Note: the PDK is modified. The flow below ran on IHP SG13G2 with a modified .lib file, in which the cells' delays, pin capacitances and power were randomly rescaled. The results are therefore not those of the original IHP SG13G2. The other PDK files (.lef, .gds, wire RC) are unchanged.

$ cat src/rtl/residual_energy_monitor_lag16.sv
`default_nettype none
// +----------------------------------------------------------------------------+
// | residual_energy_monitor_lag16 : windowed residual/input energy, ERLE test  |
// | and hysteresis convergence flag. Option: RESIDUAL_MONITOR_PEAK_EN. Rev 1.0 |
// +----------------------------------------------------------------------------+
module residual_energy_monitor_lag16 #(
  parameter int WINDOW_LOG2  = 8,
  parameter int SAMPLE_PHASE = 2000,
  parameter int ERLE_SHIFT   = 4,
  parameter int CONV_COUNT   = 3
) (
  input  logic                      clk_operation,
  input  logic                      rst_n,
  input  logic [12:0]               sampling_cycle_counter,
  input  logic                      enable,
  input  logic signed [15:0]        sig16b_without_echo,
  input  logic signed [15:0]        sig16b,
  output logic                      window_done,
  output logic [32+WINDOW_LOG2-1:0] residual_energy,
  output logic [32+WINDOW_LOG2-1:0] input_energy,
  output logic                      window_pass,
  output logic                      converged,
  output logic [3:0]                pass_count
`ifdef RESIDUAL_MONITOR_PEAK_EN
  ,
  output logic [15:0]               residual_peak
`endif
);

  localparam int c_ACC_W = 32 + WINDOW_LOG2;

  localparam logic [1:0] c_ST_IDLE  = 2'd0;
  localparam logic [1:0] c_ST_ACCUM = 2'd1;
  localparam logic [1:0] c_ST_EVAL  = 2'd2;

  logic [1:0]               r_state;
  logic [1:0]               w_state_nxt;
  logic                     w_capture;
  logic                     w_accumulate;
  logic                     w_eval;

  logic                     r_cap_valid;
  logic signed [15:0]       r_res_cap;
  logic signed [15:0]       r_in_cap;
  logic                     r_sq_valid;
  logic [31:0]              r_res_sq;
  logic [31:0]              r_in_sq;
  logic [c_ACC_W-1:0]       r_res_acc;
  logic [c_ACC_W-1:0]       r_in_acc;
  logic [WINDOW_LOG2-1:0]   r_sample_cnt;

  logic signed [31:0]       w_res_ext;
  logic signed [31:0]       w_in_ext;
  logic                     w_pass;
  logic [3:0]               w_cnt_inc;

  always_ff @(posedge clk_operation or negedge rst_n) begin
    if (!rst_n) r_state <= c_ST_IDLE;
    else        r_state <= w_state_nxt;
  end

  always_comb begin
    w_state_nxt = r_state;
    if (!enable) begin
      w_state_nxt = c_ST_IDLE;
    end else begin
      case (r_state)
        c_ST_IDLE:  w_state_nxt = c_ST_ACCUM;
        c_ST_ACCUM: if (r_sq_valid && (&r_sample_cnt)) w_state_nxt = c_ST_EVAL;
        c_ST_EVAL:  w_state_nxt = c_ST_ACCUM;
        default:    w_state_nxt = c_ST_IDLE;
      endcase
    end
  end

  // A strobe landing in EVAL is kept and counted toward the next window.
  always_comb begin
    w_capture    = 1'b0;
    w_accumulate = 1'b0;
    w_eval       = 1'b0;
    if (enable) begin
      w_capture    = (sampling_cycle_counter == 13'(SAMPLE_PHASE)) &&
                     (r_state == c_ST_ACCUM || r_state == c_ST_EVAL);
      w_accumulate = r_sq_valid && (r_state == c_ST_ACCUM);
      w_eval       = (r_state == c_ST_EVAL);
    end
  end

  assign w_res_ext = 32'(r_res_cap);
  assign w_in_ext  = 32'(r_in_cap);
  assign w_pass    = ({r_res_acc, {ERLE_SHIFT{1'b0}}} < {{ERLE_SHIFT{1'b0}}, r_in_acc});
  assign w_cnt_inc = (pass_count == 4'd15) ? 4'd15 : pass_count + 4'd1;

`ifdef RESIDUAL_MONITOR_PEAK_EN
  logic [15:0] w_res_abs;
  logic [15:0] r_res_abs;
  logic [15:0] r_peak_run;
  // |-32768| does not fit in 15 bits of magnitude, so it saturates.
  assign w_res_abs = (r_res_cap == 16'sh8000) ? 16'h7fff :
                     (r_res_cap[15] ? 16'(-r_res_cap) : 16'(r_res_cap));
`endif

  always_ff @(posedge clk_operation or negedge rst_n) begin
    if (!rst_n) begin
      r_cap_valid     <= 1'b0;
      r_res_cap       <= '0;
      r_in_cap        <= '0;
      r_sq_valid      <= 1'b0;
      r_res_sq        <= '0;
      r_in_sq         <= '0;
      r_res_acc       <= '0;
      r_in_acc        <= '0;
      r_sample_cnt    <= '0;
      window_done     <= 1'b0;
      residual_energy <= '0;
      input_energy    <= '0;
      window_pass     <= 1'b0;
      converged       <= 1'b0;
      pass_count      <= '0;
`ifdef RESIDUAL_MONITOR_PEAK_EN
      r_res_abs       <= '0;
      r_peak_run      <= '0;
      residual_peak   <= '0;
`endif
    end else begin
      r_cap_valid <= w_capture;
      if (w_capture) begin
        r_res_cap <= sig16b_without_echo;
        r_in_cap  <= sig16b;
      end
      r_sq_valid <= r_cap_valid && enable;
      if (r_cap_valid) begin
        r_res_sq <= w_res_ext * w_res_ext;
        r_in_sq  <= w_in_ext * w_in_ext;
`ifdef RESIDUAL_MONITOR_PEAK_EN
        r_res_abs <= w_res_abs;
`endif
      end

      if (!enable || r_state == c_ST_IDLE) begin
        r_res_acc    <= '0;
        r_in_acc     <= '0;
        r_sample_cnt <= '0;
`ifdef RESIDUAL_MONITOR_PEAK_EN
        r_peak_run   <= '0;
`endif
      end else if (w_eval) begin
        r_res_acc    <= r_sq_valid ? {{WINDOW_LOG2{1'b0}}, r_res_sq} : '0;
        r_in_acc     <= r_sq_valid ? {{WINDOW_LOG2{1'b0}}, r_in_sq} : '0;
        r_sample_cnt <= r_sq_valid ? WINDOW_LOG2'(1) : '0;
`ifdef RESIDUAL_MONITOR_PEAK_EN
        r_peak_run   <= r_sq_valid ? r_res_abs : '0;
`endif
      end else if (w_accumulate) begin
        r_res_acc    <= r_res_acc + {{WINDOW_LOG2{1'b0}}, r_res_sq};
        r_in_acc     <= r_in_acc + {{WINDOW_LOG2{1'b0}}, r_in_sq};
        r_sample_cnt <= r_sample_cnt + WINDOW_LOG2'(1);
`ifdef RESIDUAL_MONITOR_PEAK_EN
        if (r_res_abs > r_peak_run) r_peak_run <= r_res_abs;
`endif
      end

      window_done <= w_eval;
      if (w_eval) begin
        residual_energy <= r_res_acc;
        input_energy    <= r_in_acc;
        window_pass     <= w_pass;
`ifdef RESIDUAL_MONITOR_PEAK_EN
        residual_peak   <= r_peak_run;
`endif
        if (w_pass) begin
          pass_count <= w_cnt_inc;
          converged  <= (w_cnt_inc >= 4'(CONV_COUNT));
        end else begin
          pass_count <= '0;
          converged  <= 1'b0;
        end
      end
    end
  end

endmodule
`default_nettype wire

$ cat config.mk
export PLATFORM = ihp-sg13g2
export DESIGN_NAME = residual_energy_monitor_lag16
export DESIGN_NICKNAME = d
export VERILOG_FILES = /design/src/rtl/residual_energy_monitor_lag16.sv
export SDC_FILE = /design/constraint.sdc
export NUM_CORES = 2
export LEC_CHECK = 0
export BUFFER_PORTS_ARGS = -buffer_cell sg13g2_buf_2
export CORE_ASPECT_RATIO = 1.5
export CORE_MARGIN = 30
export CORE_UTILIZATION = 60
export CTS_CLUSTER_DIAMETER = 30
export DETAILED_ROUTE_END_ITERATION = 8
export GPL_ROUTABILITY_DRIVEN = 1
export GPL_TIMING_DRIVEN = 1
export LIB_FILES = /design/modified/sg13g2_stdcell_typ_1p20V_25C.lib
export PLACE_DENSITY_LB_ADDON = 0.1
export SLEW_MARGIN = 10
export SYNTH_ARGS = -nofsm -noshare
export SYNTH_HDL_FRONTEND = slang
export SYNTH_SLANG_ARGS = --single-unit
$ cat constraint.sdc
create_clock -name clk_operation -period 6.2 [get_ports clk_operation]
set_input_delay 0.62 -clock clk_operation [delete_from_list [all_inputs] [get_ports clk_operation]]
set_output_delay 0.62 -clock clk_operation [all_outputs]
set_load 0.01 [all_outputs]
$ cat ihp-sg13g2_excerpts/config.mk
# From ihp-sg13g2/config.mk (excerpt)
# A value set with ?= is a default, which the design's own settings replace.
export DONT_USE_CELLS += \
sg13g2_lgcp_1 \
sg13g2_sighold \
sg13g2_slgcp_1 \
sg13g2_dfrbp_2
export MIN_ROUTING_LAYER    ?= Metal2
export MAX_ROUTING_LAYER    ?= Metal5
$ cat ihp-sg13g2_excerpts/tech.lef
# From ihp-sg13g2/lef/sg13g2_tech.lef (excerpt)
LAYER Metal2
  TYPE ROUTING ;
  DIRECTION VERTICAL ;
  PITCH 0.48 ;
  WIDTH 0.20 ;
END Metal2
LAYER Metal3
  TYPE ROUTING ;
  DIRECTION HORIZONTAL ;
  PITCH 0.42 ;
  WIDTH 0.20 ;
END Metal3
LAYER Metal4
  TYPE ROUTING ;
  DIRECTION VERTICAL ;
  PITCH 0.48 ;
  WIDTH 0.20 ;
END Metal4
LAYER Metal5
  TYPE ROUTING ;
  DIRECTION HORIZONTAL ;
  PITCH 0.42 ;
  WIDTH 0.20 ;
END Metal5
# From ihp-sg13g2/lef/sg13g2_stdcell.lef (excerpt)
SITE CoreSite
  CLASS CORE ;
  SIZE 0.48 BY 3.78 ;
END CoreSite
$ cat ihp-sg13g2_excerpts/setRC.tcl
# From ihp-sg13g2/setRC.tcl (excerpt)
# Resistance in kohm and capacitance in pF, per um of wire. Final timing uses extracted values instead.
set_layer_rc -layer Metal2 -resistance 2.53519E-03 -capacitance 1.69121E-04
set_layer_rc -layer Metal3 -resistance 1.54329E-03 -capacitance 1.82832E-04
set_layer_rc -layer Metal4 -resistance 6.31424E-04 -capacitance 1.66454E-04
set_layer_rc -layer Metal5 -resistance 6.84051E-04 -capacitance 8.57431E-05
set_wire_rc -signal -resistance 2.07259E-03 -capacitance 1.73072E-04
set_wire_rc -clock -resistance 2.48603E-03 -capacitance 1.44812E-04
$ cat ihp-sg13g2_excerpts/modified/cells.lib
/* modified .lib: these are not the original PDK's values */
/* Excerpt of the modified library that the flow read. It holds, for a selection of cell families,
   the type with the most instances after synthesis. Some cells of the worst setup path after
   synthesis are included. Delay tables are given for some arcs of that path, cut to the rows and
   columns near its slews and loads. Of an arc's conditions, only those that set its delay on the
   path are kept. Further tables are examples, with their first few index points only. Everything
   else is left out. */
/* /design/modified/sg13g2_stdcell_typ_1p20V_25C.lib (modified) */
library (sg13g2_stdcell_typ_1p20V_25C) {
  delay_model : table_lookup;
  capacitive_load_unit (1,pf);
  leakage_power_unit : "1pW";
  time_unit : "1ns";
  voltage_unit : "1V";
  nom_voltage : 1.2;
  power_lut_template (POWER_7x7ds1) {
    variable_1 : input_transition_time;
    variable_2 : total_output_net_capacitance;
  }
  lu_table_template (TIMING_DELAY_7x7ds1) {
    variable_1 : input_net_transition;
    variable_2 : total_output_net_capacitance;
  }
  power_lut_template (passive_POWER_7x1ds1) {
    variable_1 : input_transition_time;
  }
  cell (sg13g2_a21oi_1) {
    area : 9.072;
    cell_leakage_power : 115.622;
    pin (Y) {
      direction : "output";
      function : "!((A1*A2)+B1)";
    }
    pin (A1) {
      direction : "input";
      capacitance : 0.00367698;
    }
    pin (A2) {
      direction : "input";
      capacitance : 0.00372038;
    }
    pin (B1) {
      direction : "input";
      capacitance : 0.00351151;
    }
  }
  cell (sg13g2_a21oi_2) {
    area : 14.5152;
    pin (Y) {
      direction : "output";
      function : "!((A1*A2)+B1)";
      timing () {
        related_pin : "A2";
        timing_sense : negative_unate;
        timing_type : combinational;
        cell_fall (TIMING_DELAY_7x7ds1) {
          index_1 ("0.0966, 0.174");
          index_2 ("0.001, 0.0468");
          values ( \
            "0.0618305, 0.157781", \
            "0.0779729, 0.186822" \
          );
        }
      }
    }
    pin (A1) {
      direction : "input";
      capacitance : 0.00709191;
    }
    pin (A2) {
      direction : "input";
      capacitance : 0.00741794;
    }
    pin (B1) {
      direction : "input";
      capacitance : 0.00688093;
    }
  }
  cell (sg13g2_and2_1) {
    area : 9.072;
    cell_leakage_power : 104.584;
    pin (X) {
      direction : "output";
      function : "(A*B)";
    }
    pin (A) {
      direction : "input";
      capacitance : 0.00294937;
    }
    pin (B) {
      direction : "input";
      capacitance : 0.0029419;
    }
  }
  cell (sg13g2_and3_2) {
    area : 12.7008;
    pin (X) {
      direction : "output";
      function : "(A*B*C)";
      timing () {
        related_pin : "B";
        timing_sense : positive_unate;
        timing_type : combinational;
        cell_rise (TIMING_DELAY_7x7ds1) {
          index_1 ("0.0186, 0.0966, 0.174");
          index_2 ("0.001, 0.0468, 0.078");
          values ( \
            "0.0823439, 0.14283, 0.173586", \
            "0.104437, 0.165193, 0.196107", \
            "0.122046, 0.183803, 0.214847" \
          );
        }
      }
    }
    pin (A) {
      direction : "input";
      capacitance : 0.00296317;
    }
    pin (B) {
      direction : "input";
      capacitance : 0.00292779;
    }
    pin (C) {
      direction : "input";
      capacitance : 0.00293229;
    }
  }
  cell (sg13g2_buf_1) {
    area : 7.2576;
    cell_leakage_power : 164.372;
    pin (X) {
      direction : "output";
      function : "A";
    }
    pin (A) {
      direction : "input";
      capacitance : 0.0026708;
    }
  }
  cell (sg13g2_buf_2) {
    area : 9.072;
    pin (X) {
      direction : "output";
      function : "A";
      timing () {
        related_pin : "A";
        timing_sense : positive_unate;
        timing_type : combinational;
        cell_rise (TIMING_DELAY_7x7ds1) {
          index_1 ("0.0186, 0.0966");
          index_2 ("0.001, 0.0468");
          values ( \
            "0.0381264, 0.0858174", \
            "0.0635857, 0.112012" \
          );
        }
      }
    }
    pin (A) {
      direction : "input";
      capacitance : 0.00309073;
    }
  }
  cell (sg13g2_dfrbpq_1) {
    area : 48.9888;
    cell_leakage_power : 530.937;
    pin (Q) {
      direction : "output";
      function : "IQ";
      timing () {
        related_pin : "CLK";
        timing_sense : non_unate;
        timing_type : rising_edge;
        cell_rise (TIMING_DELAY_7x7ds1) {
          index_1 ("0.0186, 0.0966");
          index_2 ("0.001, 0.0234, 0.039");
          values ( \
            "0.0922241, 0.130718, 0.156274", \
            "0.114391, 0.153224, 0.178849" \
          );
        }
      }
    }
    pin (CLK) {
      direction : "input";
      capacitance : 0.00337901;
      internal_power () {
        rise_power (passive_POWER_7x1ds1) {
          index_1 ("0.0186, 0.0966");
          values ( \
            "0.0086165, 0.00831519" \
          );
        }
      }
    }
    pin (D) {
      direction : "input";
      capacitance : 0.00173194;
    }
    pin (RESET_B) {
      direction : "input";
      capacitance : 0.00620573;
    }
    ff (IQ,IQN) {
      clear : "RESET_B'";
      clocked_on : "CLK";
      next_state : "D";
    }
  }
  cell (sg13g2_inv_1) {
    area : 5.4432;
    cell_leakage_power : 87.5744;
    pin (Y) {
      direction : "output";
      function : "!(A)";
      timing () {
        related_pin : "A";
        timing_sense : negative_unate;
        timing_type : combinational;
        cell_rise (TIMING_DELAY_7x7ds1) {
          index_1 ("0.0186, 0.0966, 0.174");
          index_2 ("0.001, 0.0234");
          values ( \
            "0.0156292, 0.0645216", \
            "0.0302734, 0.096808", \
            "0.0375891, 0.122383" \
          );
        }
      }
    }
    pin (A) {
      direction : "input";
      capacitance : 0.00367034;
    }
  }
  cell (sg13g2_mux2_1) {
    area : 18.144;
    cell_leakage_power : 189.681;
    pin (X) {
      direction : "output";
      function : "(!S*A0)+(S*A1)";
      timing () {
        related_pin : "A0";
        timing_sense : positive_unate;
        timing_type : combinational;
        cell_rise (TIMING_DELAY_7x7ds1) {
          index_1 ("0.0186, 0.0966");
          index_2 ("0.001, 0.0234, 0.039");
          values ( \
            "0.0451022, 0.0854183, 0.11076", \
            "0.0653764, 0.105882, 0.131279" \
          );
        }
      }
    }
    pin (A0) {
      direction : "input";
      capacitance : 0.00322544;
    }
    pin (A1) {
      direction : "input";
      capacitance : 0.00334615;
    }
    pin (S) {
      direction : "input";
      capacitance : 0.00585836;
    }
  }
  cell (sg13g2_nand2_1) {
    area : 7.2576;
    cell_leakage_power : 60.9342;
    pin (Y) {
      direction : "output";
      function : "!(A*B)";
    }
    pin (A) {
      direction : "input";
      capacitance : 0.00300137;
    }
    pin (B) {
      direction : "input";
      capacitance : 0.00309724;
    }
  }
  cell (sg13g2_nand4_1) {
    area : 10.8864;
    pin (Y) {
      direction : "output";
      function : "!(A*B*C*D)";
      timing () {
        related_pin : "D";
        timing_sense : negative_unate;
        timing_type : combinational;
        cell_fall (TIMING_DELAY_7x7ds1) {
          index_1 ("0.0186, 0.0966, 0.174");
          index_2 ("0.001, 0.0234");
          values ( \
            "0.0871041, 0.273935", \
            "0.114234, 0.304484", \
            "0.132825, 0.329108" \
          );
        }
      }
    }
    pin (A) {
      direction : "input";
      capacitance : 0.00298587;
    }
    pin (B) {
      direction : "input";
      capacitance : 0.00313075;
    }
    pin (C) {
      direction : "input";
      capacitance : 0.00315023;
    }
    pin (D) {
      direction : "input";
      capacitance : 0.00311931;
    }
  }
  cell (sg13g2_nor2_1) {
    area : 7.2576;
    cell_leakage_power : 81.265;
    pin (Y) {
      direction : "output";
      function : "!(A+B)";
    }
    pin (A) {
      direction : "input";
      capacitance : 0.00398329;
    }
    pin (B) {
      direction : "input";
      capacitance : 0.00382397;
    }
  }
  cell (sg13g2_nor2_2) {
    area : 10.8864;
    pin (Y) {
      direction : "output";
      function : "!(A+B)";
      timing () {
        related_pin : "B";
        timing_sense : negative_unate;
        timing_type : combinational;
        cell_rise (TIMING_DELAY_7x7ds1) {
          index_1 ("0.0186, 0.0966, 0.174");
          index_2 ("0.001, 0.0234");
          values ( \
            "0.0260912, 0.0834264", \
            "0.0433313, 0.111923", \
            "0.0522026, 0.135755" \
          );
        }
      }
    }
    pin (A) {
      direction : "input";
      capacitance : 0.00760235;
    }
    pin (B) {
      direction : "input";
      capacitance : 0.00734166;
    }
  }
  cell (sg13g2_o21ai_1) {
    area : 9.072;
    cell_leakage_power : 120.308;
    pin (Y) {
      direction : "output";
      function : "!((A1+A2)*B1)";
      timing () {
        related_pin : "A1";
        timing_sense : negative_unate;
        timing_type : combinational;
        cell_rise (TIMING_DELAY_7x7ds1) {
          index_1 ("0.0186, 0.0966");
          index_2 ("0.001, 0.0234, 0.039");
          values ( \
            "0.0528048, 0.176665, 0.261477", \
            "0.0753252, 0.202265, 0.287301" \
          );
        }
      }
      internal_power () {
        related_pin : "B1";
        rise_power (POWER_7x7ds1) {
          index_1 ("0.0186, 0.0966, 0.174");
          index_2 ("0.001, 0.0234");
          values ( \
            "0.00117378, 0.00152972", \
            "0.00106748, 0.00136613", \
            "0.00117025, 0.00126587" \
          );
        }
      }
    }
    pin (A1) {
      direction : "input";
      capacitance : 0.00455159;
    }
    pin (A2) {
      direction : "input";
      capacitance : 0.00450981;
    }
    pin (B1) {
      direction : "input";
      capacitance : 0.004333;
    }
  }
  cell (sg13g2_or2_1) {
    area : 9.072;
    cell_leakage_power : 104.554;
    pin (X) {
      direction : "output";
      function : "(A+B)";
      timing () {
        related_pin : "B";
        timing_sense : positive_unate;
        timing_type : combinational;
        cell_fall (TIMING_DELAY_7x7ds1) {
          index_1 ("0.0966, 0.174");
          index_2 ("0.001, 0.0234");
          values ( \
            "0.0861232, 0.134043", \
            "0.102671, 0.151697" \
          );
        }
      }
    }
    pin (A) {
      direction : "input";
      capacitance : 0.00328344;
    }
    pin (B) {
      direction : "input";
      capacitance : 0.00305517;
    }
  }
  cell (sg13g2_xnor2_1) {
    area : 14.5152;
    cell_leakage_power : 220.087;
    pin (Y) {
      direction : "output";
      function : "!(A^B)";
      internal_power () {
        related_pin : "B";
        rise_power (POWER_7x7ds1) {
          index_1 ("0.0186, 0.0966");
          index_2 ("0.001, 0.0234");
          values ( \
            "0.00556826, 0.00554512", \
            "0.00533223, 0.00544258" \
          );
        }
      }
    }
    pin (A) {
      direction : "input";
      capacitance : 0.0059591;
    }
    pin (B) {
      direction : "input";
      capacitance : 0.00539361;
    }
  }
  cell (sg13g2_xor2_1) {
    area : 14.5152;
    pin (X) {
      direction : "output";
      function : "(A^B)";
      timing () {
        related_pin : "B";
        timing_sense : positive_unate;
        timing_type : combinational;
        when : "!A";
        cell_fall (TIMING_DELAY_7x7ds1) {
          index_1 ("0.0186, 0.0966");
          index_2 ("0.001, 0.0234");
          values ( \
            "0.0477691, 0.0837068", \
            "0.066185, 0.102975" \
          );
        }
      }
    }
    pin (A) {
      direction : "input";
      capacitance : 0.00608999;
    }
    pin (B) {
      direction : "input";
      capacitance : 0.00544375;
    }
  }
}
# results with the modified .lib
* Word-level counts from Yosys, hierarchy flattened
Cells that the tools add are included.
Storage, ports and cells: bits in registers 275, input port bits 48, output and inout port bits 87, word-level logic and storage cells 61
Cells by class: add/subtract/negate cells 4, $mul 2, magnitude comparators 2, equal/unequal tests 5, multiplexer cells 21, reductions and logical operators 11
Operators with widths (count):
- $mux 40 | 6
- $add 40x32->40 | 2
- $mul 16x16->32 | 2
- $mux 32 | 2
- $lt 44x40->1 | 1
- $mux 8 | 3
- $eq 13x11->1 const B | 1
- $add 8x1->8 const B | 1
- $mux 4 | 2
- $reduce_and 8->1 | 1
- $mux 1 | 5
- $add 4x1->4 const B | 1
- $eq 4x4->1 const B | 1
- $ge 4x2->1 const B | 1
- $logic_and 1x1->1 | 4
- $mux 2 | 2
- $pmux 2 s2 | 1
- $ne 3x3->1 const B | 1
- $reduce_bool 3->1 | 1
- $eq 2x1->1 const B | 1
- $eq 2x2->1 const B | 1
- $logic_not 2->1 | 1
- $logic_or 1x1->1 | 2
- $reduce_or 2->1 | 1
- $logic_not 1->1 | 1

* Depth between registers and ports, before layout
depth in word-level cells 6, gate-level depth with buffers 34, mapped depth without buffers 24

* Least setup slack after synthesis
OpenSTA, ideal clock, no wires.
path kind register to register, from register r_in_sq[0], to register r_in_acc[39], setup time 0.070 ns, arrival time 2.711 ns, required time 6.130 ns, path slack 3.419 ns, cell stages (with the launch flop) 28, buffers on the path 3, period minus slack after synthesis 2.781 ns, cell sequence dfrbpq_1 > buf_8 > nand3_1 > o21ai_1 > a21oi_2 > o21ai_1 > a221oi_1 > o21ai_1 > o21ai_1 > o21ai_1 > buf_4 > nand2_2 > a221oi_1 > nor3_1 > or4_1 > nand4_1 > and3_2 > buf_2 > a21o_1 > o21ai_1 > o21ai_1 > a221oi_1 > o21ai_1 > nor2b_2 > nand4_1 > or2_1 > xor2_1 > nor2_2
On the way: longest elaborated chain between the ends 4
RTL lines:
- start: declaration | line 47 | logic [31:0] r_in_sq;
- start signal: assignment | line 134 | r_in_sq <= w_in_ext * w_in_ext;
- $add 40x32->40 | line 156 | r_in_acc <= r_in_acc + {{WINDOW_LOG2{1'b0}}, r_in_sq};
- $mux 40 | line 154 | end else if (w_accumulate) begin
- $mux 40 | line 147 | end else if (w_eval) begin
- $mux 40 | line 140 | if (!enable || r_state == c_ST_IDLE) begin
- end signal: assignment | line 149 | r_in_acc <= r_sq_valid ? {{WINDOW_LOG2{1'b0}}, r_in_sq} : '0;
- end signal: assignment | line 156
- end: declaration | line 49 | logic [c_ACC_W-1:0] r_in_acc;
Every way passes these cells. The select of a mux whose other input is x is not followed. A chain may end at the register's enable or synchronous reset.

* Worst setup path in the final report
from register r_in_cap[7], to register r_in_sq[29]
On the way: longest elaborated chain between the ends 1
RTL lines:
- start: declaration | line 44 | logic signed [15:0] r_in_cap;
- start signal: assignment | line 129 | r_in_cap <= sig16b;
- $mul 16x16->32 | line 134
Every way passes these cells.

* Cells and area after synthesis, for the excerpt's cell types
Cells by type:
- o21ai_1 | count 766, area 6949.2 um2
- nand2_1 | count 731, area 5305.3 um2
- xnor2_1 | count 671, area 9739.7 um2
- nor2_1 | count 513, area 3723.1 um2
- buf_1 | count 488, area 3541.7 um2
- a21oi_1 | count 446, area 4046.1 um2
- xor2_1 | count 279, area 4049.7 um2
- dfrbpq_1 | count 271, area 13276.0 um2
- inv_1 | count 173, area 941.7 um2
- mux2_1 | count 163, area 2957.5 um2
- and2_1 | count 153, area 1388.0 um2
- buf_2 | count 107, area 970.7 um2
- nand4_1 | count 102, area 1110.4 um2
- or2_1 | count 76, area 689.5 um2
- a21oi_2 | count 10, area 145.2 um2
- nor2_2 | count 4, area 43.5 um2
- and3_2 | count 1, area 12.7 um2
- other types (20) | count 1251, area 14376.4 um2
- all cells | count 6205, area 73266.4 um2

* Cell delays on the worst setup path before layout
OpenSTA, ideal clock, no wires.
Launch: path kind register to register, launch clock arrival 0.0000 ns
Arc by arc:
- dfrbpq_1 | timing arc CLK -> Q, transitions rise -> rise, input slew 0.0000 ns, load 0.0103 pF, arc delay 0.1028 ns
- buf_8 | timing arc A -> X, transitions rise -> rise, input slew 0.0311 ns, load 0.0167 pF, arc delay 0.0463 ns
- nand3_1 | timing arc C -> Y, transitions rise -> fall, input slew 0.0153 ns, load 0.0096 pF, arc delay 0.1135 ns
- o21ai_1 | timing arc A2 -> Y, transitions fall -> rise, input slew 0.1106 ns, load 0.0170 pF, arc delay 0.1663 ns
- a21oi_2 | timing arc A2 -> Y, transitions rise -> fall, input slew 0.1627 ns, load 0.0080 pF, arc delay 0.0919 ns
- o21ai_1 | timing arc A2 -> Y, transitions fall -> rise, input slew 0.0531 ns, load 0.0075 pF, arc delay 0.0934 ns
- a221oi_1 | timing arc B2 -> Y, transitions rise -> fall, input slew 0.0897 ns, load 0.0080 pF, arc delay 0.0981 ns
- o21ai_1 | timing arc A2 -> Y, transitions fall -> rise, input slew 0.0856 ns, load 0.0044 pF, arc delay 0.0860 ns
- o21ai_1 | timing arc B1 -> Y, transitions rise -> fall, input slew 0.0704 ns, load 0.0135 pF, arc delay 0.0824 ns
- o21ai_1 | timing arc A1 -> Y, transitions fall -> rise, input slew 0.0795 ns, load 0.0046 pF, arc delay 0.0904 ns
- buf_4 | timing arc A -> X, transitions rise -> rise, input slew 0.0676 ns, load 0.0199 pF, arc delay 0.0766 ns
- nand2_2 | timing arc B -> Y, transitions rise -> fall, input slew 0.0265 ns, load 0.0157 pF, arc delay 0.0717 ns
- (+4 left out)
- and3_2 | timing arc B -> X, transitions rise -> rise, input slew 0.0497 ns, load 0.0031 pF, arc delay 0.0940 ns
- buf_2 | timing arc A -> X, transitions rise -> rise, input slew 0.0235 ns, load 0.0137 pF, arc delay 0.0529 ns
- a21o_1 | timing arc A2 -> X, transitions rise -> rise, input slew 0.0270 ns, load 0.0044 pF, arc delay 0.0892 ns
- o21ai_1 | timing arc B1 -> Y, transitions rise -> fall, input slew 0.0313 ns, load 0.0133 pF, arc delay 0.0694 ns
- o21ai_1 | timing arc A2 -> Y, transitions fall -> rise, input slew 0.0779 ns, load 0.0038 pF, arc delay 0.0797 ns
- a221oi_1 | timing arc B2 -> Y, transitions rise -> fall, input slew 0.0646 ns, load 0.0098 pF, arc delay 0.0959 ns
- o21ai_1 | timing arc A1 -> Y, transitions fall -> rise, input slew 0.0954 ns, load 0.0133 pF, arc delay 0.1444 ns
- nor2b_2 | timing arc B_N -> Y, transitions rise -> rise, input slew 0.1326 ns, load 0.0183 pF, arc delay 0.1510 ns
- nand4_1 | timing arc D -> Y, transitions rise -> fall, input slew 0.0902 ns, load 0.0084 pF, arc delay 0.1744 ns
- or2_1 | timing arc B -> X, transitions fall -> fall, input slew 0.1366 ns, load 0.0054 pF, arc delay 0.1041 ns
- xor2_1 | timing arc B -> X, transitions fall -> fall, input slew 0.0274 ns, load 0.0072 pF, arc delay 0.0598 ns
- nor2_2 | timing arc B -> Y, transitions fall -> rise, input slew 0.0384 ns, load 0.0017 pF, arc delay 0.0324 ns
At the end point: arrival time 2.7107 ns, required time 6.1301 ns, path slack 3.4194 ns

# results with the modified .lib
==> summary.txt <==
post-synth top area share: 18.12%
Final period util: 63.31%
antenna cells: 0
CTS tree: built
pre-CTS setup slack: 2.342 ns
Initial Util: 60.27%
syn_nets: 6253
Pre-antenna DRT Iters: 5
Worst path slowest cell: a221oi_1
Routed WL: 176500 microns
max-slew violations: 0
Power Density: 79.13 mW/mm^2
hold_sp: residual_energy[12]$_DFFE_PN0P_
Die W: 345.3 microns
critical path data arrival time: 4.08 ns
# IOs: 135
WL per Instance: 28.45 microns
Setup crit start kind: register
Worst-path clk slew: 0.02 ns
drt via density: 6.992
I/O Buffers: 134
largest net degree at the start of global routing: 17
CP max FO: 8
RSZ-0062 raised after global routing: no
max-fanout violation count: 1
Final ANT Viol Nets: 0
largest family of logic cells by synthesized area: simple AND/OR/NAND/NOR gates
leakage power: 3703 nW
core footprint: 0.1216 sq mm
most frequent cells after synthesis: o21ai_1, nand2_1, xnor2_1, nor2_1, buf_1
Cells after DPL: 6065
post-synthesis xor/xnor area fraction: 18.82%
root buf cell: buf_16
clock skew: 0.02405 ns
GR Overflow Total: 0
wire length on Metal4: 20940 microns
fill count: 6848
top cells by area, synth: dfrbpq_1, xnor2_1, o21ai_1
Crit Path Category: register to register
routed wl Metal3: 62880 microns
Placer Congestion: 0.5221
clk sinks: 271
number of cells produced by synthesis: 6205
DP HPWL: 145200 microns
crit path from: r_in_cap[7]$_DFFE_PN0P_
initial antenna violation count: 0
Post-Syn Area: 0.07327 sq mm
synth unique cells: 37
register area: 0.01328 sq mm
Post-CTS Resized: 0
number of nets in the layout: 6199
R2R Path Start: r_in_cap[7]$_DFFE_PN0P_
WP buf/inv: 4
outcome: finished, violations left
Synth Warn #: 1
fmax: 0.2548 GHz
residual DRC count: 0
Worst Hold Slack: 0.1791 ns
Synth Register Bits: 271
clock latency on the worst-skew pair: 0.23 ns
Critical Path End Type: register
max cap viols: 0
min cycle time layout: 3.925 ns
# rows: 113
violated checks: fanout limit
Max transition margin: 78.97%
type of the worst min-delay path: register to register
Yosys top cell by area: dfrbpq_1
H-tree depth: 4
worst slew pin tran: 0.5274 ns
CP required: 6.35 ns
Worst path most repeated cell: nand4_1
simple-gate share of the synthesized area: 26.60%
DR iter-0 viols: 3933
top layer in use: Metal5
first-pass GRT wire length: 267700 microns
wl on Metal2: 92510 microns
critical path's largest stage delay: 0.36 ns
mux share of post-synthesis cell area: 4.037%
Setup Viol. Count Final: 0
mean area per synthesized cell: 11.81 sq um
Fin. Hold Viols: 0
maximum VDD drop: 4.558 mV
Tot Pwr: 0.006015 W
Setup WS post-layout: 2.275 ns
height of the chip: 488.0 microns
area of the multi-input gates: 0.05246 sq mm
Hold-fix buffers, CTS: 0
Seq/Total Area, Yosys: 18.12%
Compound-Gate Fraction of Synth Area: 22.13%
well tap count: 0
Post-CTS Setup Inserts: 0
vias in the first global route: 38490
clock tree buffer depth: 3
die footprint: 0.1685 sq mm
main flop type after synthesis: dfrbpq_1
Setup TNS: 0 ns
share of layout cells above drive strength 1: 4.915%
Largest delay share family, worst path: compound AO/OA/AOI/OAI gates
final cell count without fillers: 6205
most frequent cell after synthesis: o21ai_1
area grow syn2layout: 3.739%
CTS buffer count: 84
gr usage total: 13.33%
vias: 43390
## path summary, 6_finish.rpt
| kind | end | slack [ns] | cells after the start |
|---|---|---|---|
| worst max register to register | r_in_sq[29]$_DFFE_PN0P_ | 2.27 | 27 |
| worst min-delay path | residual_energy[12]$_DFFE_PN0P_ | 0.18 | 1 |
| worst min register to register | residual_energy[12]$_DFFE_PN0P_ | 0.18 | 1 |
| max in group asynchronous | r_in_sq[26]$_DFFE_PN0P_ | 4.25 | 9 |
| min in group asynchronous | residual_energy[37]$_DFFE_PN0P_ | 0.55 | 1 |
| worst max-delay path | r_in_sq[29]$_DFFE_PN0P_ | 2.27 | 27 |
## flip-flops by register name, indices dropped and copies added (netlist names), 2 cells and up
register	count
input_energy	40
r_in_acc	40
residual_energy	40
r_in_cap	16
r_sample_cnt	8
pass_count	4
r_res_cap	16
r_state	2
r_res_acc	40
r_in_sq	30
r_res_sq	30
## final cells by class
class                      instances  share of cell area (%)
timing repair buffer             566                   5.724
multi-input combinational       5051                   69.01
inverter                         177                   1.277
clock buffer                     109                   6.218
clock inverter                    31                  0.3031
sequential                       271                   17.47
## layout by cell type, fill, tap and decap left out, types with 163 or more instances in the layout
cell and instances:
o21ai_1 766, nand2_1 731, xnor2_1 671, nor2_1 513, a21oi_1 446, buf_1 432, xor2_1 279, dfrbpq_1 271
inv_1 186, nand3_1 173, a22oi_1 168, mux2_1 163
## through the flow
stage | util (%) | instance area [sq um]
floorplan | - | 73270
detailed placement | 58.44 | 71060
global placement | 58.44 | 71060
CTS | 62.52 | 76010
finish | 62.52 | 76010
global route | 62.52 | 76010
## per-layer routing
metal / track usage [%] / vias to the layer above
Metal1: - / 21010
Metal2: 37.06 / 19950
Metal3: 16.71 / 2403
Metal4: 1.760 / 34
Metal5: 0 / -
## cell families (layout without fill, tap and decap cells)
group                     count (synthesis)  count (layout)
and+or+nand+nor                        2304            2304
DFF                                     271             271
buffers and inverters                   883             883
xor gates and xnor gates                950             950
AOI/OAI and AO/OA                      1634            1634
muxes                                   163             163
## power breakdown
group / internal [W] / switching [W]
Combinational: 0.000272 / 0.000640
Clock: 0.00228 / 0.000986
Sequential: 0.00183 / 0.00000155
## worst register-to-register path: stages, from the launching register on
cell and delay [ns]:
dfrbpq_1 0.10, buf_1 0.11, buf_1 0.11, buf_1 0.14
buf_1 0.16, nand4_1 0.19, o21ai_1 0.15, nor2_1 0.07
a221oi_1 0.28, a21oi_2 0.13, nor2_1 0.15, xnor2_1 0.16
a21oi_1 0.09, a221oi_1 0.36, nand2b_1 0.20, nand4_1 0.13
nand4_1 0.09, nand4_1 0.15, o21ai_1 0.16, nand3b_1 0.16
a221oi_1 0.23, o21ai_1 0.07, nand4_1 0.09, a21oi_1 0.08
o21ai_1 0.09, a21oi_1 0.08, xnor2_1 0.06, mux2_1 0.06
Power figures use the tool's default switching activity.
